===== src/rtl/mem_arbiter_pkg.sv =====
// Shared types for the two-master RAM arbiter: FSM states, read-return owner tags, default sizes.
package mem_arb_pkg;
    localparam int DEF_AW       = 6;
    localparam int DEF_DW       = 16;
    localparam int DEF_LOCK_MAX = 64;

    typedef enum logic {
        ARB    = 1'b0,
        LOCKED = 1'b1
    } state_t;

    typedef enum logic [1:0] {
        NONE = 2'd0,
        PROC = 2'd1,
        HOST = 2'd2
    } owner_t;

    // At most one of the inputs is high because only one access is accepted per cycle.
    function automatic owner_t read_owner(input logic p_rd, input logic h_rd);
        if (p_rd) return PROC;
        if (h_rd) return HOST;
        return NONE;
    endfunction
endpackage


===== src/rtl/mem_arbiter_if.sv =====
// One master port of the RAM arbiter: request/write qualifiers in, grant and read return out.
interface mem_arbiter_if import mem_arb_pkg::*; #(
    parameter int AW = DEF_AW,
    parameter int DW = DEF_DW
) ();
    logic          req;
    logic          we;
    logic          lock;
    logic [AW-1:0] addr;
    logic [DW-1:0] din;
    logic          gnt;
    logic          rvalid;
    logic [DW-1:0] q;

    modport master (output req, we, lock, addr, din, input gnt, rvalid, q);
    modport slave  (input req, we, lock, addr, din, output gnt, rvalid, q);
endinterface


===== src/rtl/mem_arbiter_arb_rr2.sv =====
// Two-input round-robin picker: last = index of the requester served most recently.
module arb_rr2 (
    input  logic [1:0] req,
    input  logic       last,
    output logic [1:0] gnt
);
    generate
        for (genvar gi = 0; gi < 2; gi++) begin : g_pick
            // Win when alone, or on a tie when the other side was served last.
            assign gnt[gi] = req[gi] & (~req[1-gi] | (last != 1'(gi)));
        end
    endgenerate
endmodule


===== src/rtl/mem_arbiter.sv =====
// Shares one 64x16 registered-address RAM between processor (p) and host (h) ports.
// Optional host lock for burst loads is built when MEM_ARB_LOCK_EN is defined.
module mem_arbiter import mem_arb_pkg::*; #(
    parameter int AW       = DEF_AW,
    parameter int DW       = DEF_DW,
    parameter int LOCK_MAX = DEF_LOCK_MAX
) (
    input  logic          clock,
    input  logic          resetN,
    mem_arbiter_if.slave  p,
    mem_arbiter_if.slave  h,
    output logic [AW-1:0] ram_addr,
    output logic [DW-1:0] ram_din,
    output logic          ram_w,
    input  logic [DW-1:0] ram_q,
    output logic          lock_err
);
    logic       locked;
    logic       last_reg;   // 1 = host was served last
    owner_t     owner_reg;
    logic [1:0] rr_gnt;
    logic       p_acc;
    logic       h_acc;

    arb_rr2 u_rr (
        .req  ({h.req, p.req}),
        .last (last_reg),
        .gnt  (rr_gnt)
    );

    always_comb begin
        p_acc = 1'b0;
        h_acc = 1'b0;
        if (resetN) begin
            if (locked) begin
                h_acc = h.req;
            end else begin
                p_acc = rr_gnt[0];
                h_acc = rr_gnt[1];
            end
        end
    end

    assign p.gnt = p_acc;
    assign h.gnt = h_acc;

    always_comb begin
        ram_addr = '0;
        ram_din  = '0;
        ram_w    = 1'b0;
        if (p_acc) begin
            ram_addr = p.addr;
            ram_din  = p.din;
            ram_w    = p.we;
        end else if (h_acc) begin
            ram_addr = h.addr;
            ram_din  = h.din;
            ram_w    = h.we;
        end
    end

    // Locking always starts with a host accept and only the host is served while locked,
    // so last_reg already points at the host whenever the lock ends.
    always_ff @(posedge clock or negedge resetN) begin
        if (!resetN) begin
            last_reg  <= 1'b1;
            owner_reg <= NONE;
        end else begin
            if (p_acc) begin
                last_reg <= 1'b0;
            end else if (h_acc) begin
                last_reg <= 1'b1;
            end
            owner_reg <= read_owner(p_acc & ~p.we, h_acc & ~h.we);
        end
    end

    assign p.rvalid = (owner_reg == PROC);
    assign h.rvalid = (owner_reg == HOST);
    assign p.q      = p.rvalid ? ram_q : '0;
    assign h.q      = h.rvalid ? ram_q : '0;

`ifdef MEM_ARB_LOCK_EN
    localparam int CW = (LOCK_MAX > 1) ? $clog2(LOCK_MAX) : 1;

    state_t        state_reg;
    logic [CW-1:0] lock_cnt_reg;
    logic          lock_err_reg;
    logic          unused_lock;

    // Timeout is checked before the host's own unlock so a simultaneous relock still releases.
    always_ff @(posedge clock or negedge resetN) begin
        if (!resetN) begin
            state_reg    <= ARB;
            lock_cnt_reg <= '0;
            lock_err_reg <= 1'b0;
        end else begin
            case (state_reg)
                ARB: begin
                    if (h_acc && h.lock) begin
                        state_reg    <= LOCKED;
                        lock_cnt_reg <= '0;
                    end
                end
                LOCKED: begin
                    if (lock_cnt_reg == CW'(LOCK_MAX - 1)) begin
                        state_reg    <= ARB;
                        lock_err_reg <= 1'b1;
                    end else if (h_acc && !h.lock) begin
                        state_reg <= ARB;
                    end else begin
                        lock_cnt_reg <= lock_cnt_reg + 1'b1;
                    end
                end
                default: state_reg <= ARB;
            endcase
        end
    end

    assign locked      = (state_reg == LOCKED);
    assign lock_err    = lock_err_reg;
    assign unused_lock = p.lock;
`else
    logic unused_lock;

    assign locked      = 1'b0;
    assign lock_err    = 1'b0;
    assign unused_lock = &{1'b0, p.lock, h.lock};
`endif
endmodule

===== src/flat_wrapper.sv =====
// flat-port wrapper written by rule: the top's interface ports become plain ports
module mem_arbiter_flat import mem_arb_pkg::*;
#(
    parameter int AW       = DEF_AW,
    parameter int DW       = DEF_DW,
    parameter int LOCK_MAX = DEF_LOCK_MAX
)
  (clock, resetN, ram_addr, ram_din, ram_w, ram_q, lock_err, p_req, p_we, p_lock, p_addr, p_din, p_gnt, p_rvalid, p_q, h_req, h_we, h_lock, h_addr, h_din, h_gnt, h_rvalid, h_q);
  mem_arbiter_if #(.AW(AW), .DW(DW)) p_i ();
  mem_arbiter_if #(.AW(AW), .DW(DW)) h_i ();
  input  logic clock;
  input  logic resetN;
  output logic [AW-1:0] ram_addr;
  output logic [DW-1:0] ram_din;
  output logic ram_w;
  input  logic [DW-1:0] ram_q;
  output logic lock_err;
  input wire logic [$bits(p_i.req)-1:0] p_req;
  input wire logic [$bits(p_i.we)-1:0] p_we;
  input wire logic [$bits(p_i.lock)-1:0] p_lock;
  input wire logic [$bits(p_i.addr)-1:0] p_addr;
  input wire logic [$bits(p_i.din)-1:0] p_din;
  output wire logic [$bits(p_i.gnt)-1:0] p_gnt;
  output wire logic [$bits(p_i.rvalid)-1:0] p_rvalid;
  output wire logic [$bits(p_i.q)-1:0] p_q;
  input wire logic [$bits(h_i.req)-1:0] h_req;
  input wire logic [$bits(h_i.we)-1:0] h_we;
  input wire logic [$bits(h_i.lock)-1:0] h_lock;
  input wire logic [$bits(h_i.addr)-1:0] h_addr;
  input wire logic [$bits(h_i.din)-1:0] h_din;
  output wire logic [$bits(h_i.gnt)-1:0] h_gnt;
  output wire logic [$bits(h_i.rvalid)-1:0] h_rvalid;
  output wire logic [$bits(h_i.q)-1:0] h_q;
  assign p_i.req = p_req;
  assign p_i.we = p_we;
  assign p_i.lock = p_lock;
  assign p_i.addr = p_addr;
  assign p_i.din = p_din;
  assign p_gnt = p_i.gnt;
  assign p_rvalid = p_i.rvalid;
  assign p_q = p_i.q;
  assign h_i.req = h_req;
  assign h_i.we = h_we;
  assign h_i.lock = h_lock;
  assign h_i.addr = h_addr;
  assign h_i.din = h_din;
  assign h_gnt = h_i.gnt;
  assign h_rvalid = h_i.rvalid;
  assign h_q = h_i.q;
  mem_arbiter #(.AW(AW), .DW(DW), .LOCK_MAX(LOCK_MAX)) u_core (.clock(clock), .resetN(resetN), .p(p_i), .h(h_i), .ram_addr(ram_addr), .ram_din(ram_din), .ram_w(ram_w), .ram_q(ram_q), .lock_err(lock_err));
endmodule

===== config.mk =====
export PLATFORM = asap7
export DESIGN_NAME = mem_arbiter_flat
export DESIGN_NICKNAME = d
export VERILOG_FILES = /design/src/rtl/mem_arbiter_pkg.sv /design/src/rtl/mem_arbiter_if.sv /design/src/rtl/mem_arbiter_arb_rr2.sv /design/src/rtl/mem_arbiter.sv /design/src/flat_wrapper.sv
export SDC_FILE = /design/constraint.sdc
export NUM_CORES = 1
export LEC_CHECK = 0
export BUFFER_PORTS_ARGS = -buffer_cell BUFx2_ASAP7_75t_R
export CAP_MARGIN = 20
export CORE_ASPECT_RATIO = 1.5
export CORE_MARGIN = 0.5
export CORE_UTILIZATION = 40
export CORNER = TC
export CTS_CLUSTER_DIAMETER = 25
export CTS_CLUSTER_SIZE = 16
export DETAILED_ROUTE_END_ITERATION = 16
export PLACE_DENSITY = 0.84
export SLEW_MARGIN = 20
export SYNTH_ARGS = -nofsm -noshare
export SYNTH_HDL_FRONTEND = slang
export SYNTH_HIERARCHICAL = 1
export SYNTH_MINIMUM_KEEP_SIZE = 0
export SYNTH_SLANG_ARGS = --single-unit
export TNS_END_PERCENT = 1

===== constraint.sdc =====
# times in ps, capacitances in fF
create_clock -name clock -period 230 [get_ports clock]
set_input_delay 23 -clock clock [delete_from_list [all_inputs] [get_ports clock]]
set_output_delay 23 -clock clock [all_outputs]
set_load 5 [all_outputs]

==> metrics.txt <==
vias per inst=5.85; Power Density=6550 nW/um^2; status=complete, but fails checks; dpl cells=317; failing checks=setup timing; biggest area consumer among synthesized cells=AO31x2; Max Root-Sink Buffers=2; CP most frequent cell=BUFx3; post-synth top area share=30.9%; minimum clock period=269 ps; register bit total from synthesis=3; CTS Sinks=3; Synth warnings=34; post-synthesis adder-cell area fraction=0%; crit path launch type=register; Diodes inserted=0; ranking of synthesized cells by area=AO31x2, AND3x1, AND2x2; Post-synth top cells=AND3x1, AND2x2, AO31x2, AND3x2; finished layout cell area=29.8 um^2; synthesized area=17.4 um^2; die area=57.9 um^2; Final HPWL DP=395 um; CTS buffer count=3; CTS HTree Levels=1; Final Cycle Share=117%; fmax=3720 MHz; xor and xnor area share after synthesis=0%; worst r2r path cells=6; Mapped Cells=141; fin cells=325; Area Overhead vs Synth=71.5%; Die Span Y=9.07 um; most common cell in the netlist=AND3x1; Initial Util=41.9%; RSZ-0062 raised after global routing=true; IO Count=128; Seq/Total Area, Yosys=6.55%; Main synth FF type=DFFASRHQNx1; WP data required=207 ps; GRT Total Usage=10.2%; Worst Setup End Kind=output pin; FFs w/ async S/R, synth=100%; crit path DAT=246 ps; DR vias=1900; max-slew violations=0; worst reg-to-reg setup slack=20 ps; Core ar.=41.4 um^2; pin count of the biggest net entering global routing=31; final RePlAce weighted congestion=0.498; clock latency on the worst-skew pair=35 ps; FP Rows=29; die span in x=6.38 um; final net count=336; DR DRC count=0; Root Driver=BUFx2; layout cell share with drive strength beyond 1=82.0%; vias in the first global route=1867; worst-path maximum fanout=5; drt wl/cell=1.49 um; Leak=0.0317 uW; Worst-Margin Slew=58.0 ps; Critical Path Slowest Stage Cell=DFFASRHQNx1; Synth Area per Inst=0.123 um^2; Synth cell types=22; max-capacitance violation count=0; final hold slack=3.03 ps; Buffers on Ports=124; Placement Setup Slack=-15.4 ps; grt ovf=0; CTS tree=built; relative slew slack=81.9%; Routed Wire Length=485 um; RR Startpoint=u_core/last_reg$_DFFE_PN1P_; post-route setup slack=-39.1 ps; Hold Violations, Final=0; Largest stage delay, worst path=61 ps; largest family of logic cells by synthesized area=simple AND/OR/NAND/NOR gates; critical path class=reg2out; Reg-to-Reg End=u_core/last_reg$_DFFE_PN1P_; drt pass-1 iters=2; fill count=222; Post-DP Area=27.2 um^2; Final Setup Violations=24; ANT nets after route=0; first-pass GRT wire length=775 um; Cell Chain, Critical Path=INVx2, OA21x2, BUFx3, AND3x1, AO31x2, BUFx3; clk_skew=1.29 ps; DR iter-0 viols=48; Worst Hold Class=in2async; compound-cell area share of the yosys netlist=33.4%; VDD IR-drop max=2340 uV; simple-gate area share of the yosys netlist=43.7%; max reg flops=2; Clock transition at path regs=10 ps
[power by group]
| part | switching (uW) | total (uW) | internal, uW |
|---|---|---|---|
| clock network | 8.58 | 25.9 | 17.3 |
| logic | 75.8 | 155 | 79.3 |
| registers | 1.19 | 13.9 | 12.7 |
[layer usage]
metal | share of wire [%] | wire (um) | vias up | track usage (%)
M1 | - | - | 748 | -
M2 | 29 | 139 | 925 | 18.1
M3 | 48 | 232 | 159 | 20.2
M4 | 10 | 50 | 68 | 4.09
M5 | 13 | 62 | 0 | 7.89
M6 | 0 | 0 | 0 | 0
M7 | 0 | 0 | - | 0
[worst max-delay path, delay by kind of cell (launching register included)]
family	cells	cell delay (ps)
flops	1	60
simple gates	1	26
compound gates	2	59
buf+inv	3	63
[metrics by stage]
| stage | TNS, ps | total power (uW) | util, % |
|---|---|---|---|
| global route | -1049 | 202 | 71.9 |
| detailed placement | -257 | 149 | 65.7 |
| floorplan | 0 | 112 | - |
| finish | -889 | 195 | 71.9 |
| CTS | -884 | 190 | 70.4 |
| global placement | -216 | 148 | 65.7 |
[final cells by class]
class / count / area (um^2) / area share [%]
Tap cell: 58 / 1.69 / 5.68
Inverter: 7 / 0.452 / 1.52
Clock buffer: 4 / 0.292 / 0.979
Multi-Input combinational cell: 110 / 13.4 / 45.2
Timing Repair Buffer: 139 / 12.6 / 42.3
Sequential cell: 3 / 1.14 / 3.82
Tie cell: 4 / 0.175 / 0.588
[worst max-delay path by stage]
stage | slack (ps) | from | end | cells after the start
floorplan | 12 | u_core/last_reg$_DFFE_PN1P_ | ram_addr[1] | 6
finish | -39 | u_core/last_reg$_DFFE_PN1P_ | ram_din[1] | 6
detailed placement | -15 | u_core/last_reg$_DFFE_PN1P_ | ram_din[11] | 6
CTS | -41 | u_core/last_reg$_DFFE_PN1P_ | ram_din[11] | 6
global route | -46 | u_core/last_reg$_DFFE_PN1P_ | ram_din[1] | 6
global placement | -13 | u_core/last_reg$_DFFE_PN1P_ | ram_addr[2] | 6
[logic make-up after synthesis]
family	after synthesis
compound gates	27
simple gates	83
other cells	2
buf+inv	26
flops	3
[repair_timing]
action                                  CTS  global route
cloned                                    0             1
endpoints found under the setup margin   26            34
hold buffers                              0             0
pin swaps                                12             9
endpoints found under the hold margin     0             0
gates resized for setup                  63            11
setup buffers                             2             1
[cells in the final DEF, fill, tap and decap left out]
cell and count:
BUFx6f 29, NAND2x2 1, AND3x1 37, TIEHIx1 3
OA21x2 2, AND2x2 25, TIELOx1 1, INVx3 1
OA211x2 1, INVx4 2, AND3x2 18, INVx1 2
AND2x4 1, NOR2x1 1, DFFASRHQNx1 3, BUFx12f 1
BUFx2 103, AO31x2 23, INVx2 2, BUFx3 10
AOI21x1 1
(Power assumes the default switching activity.)
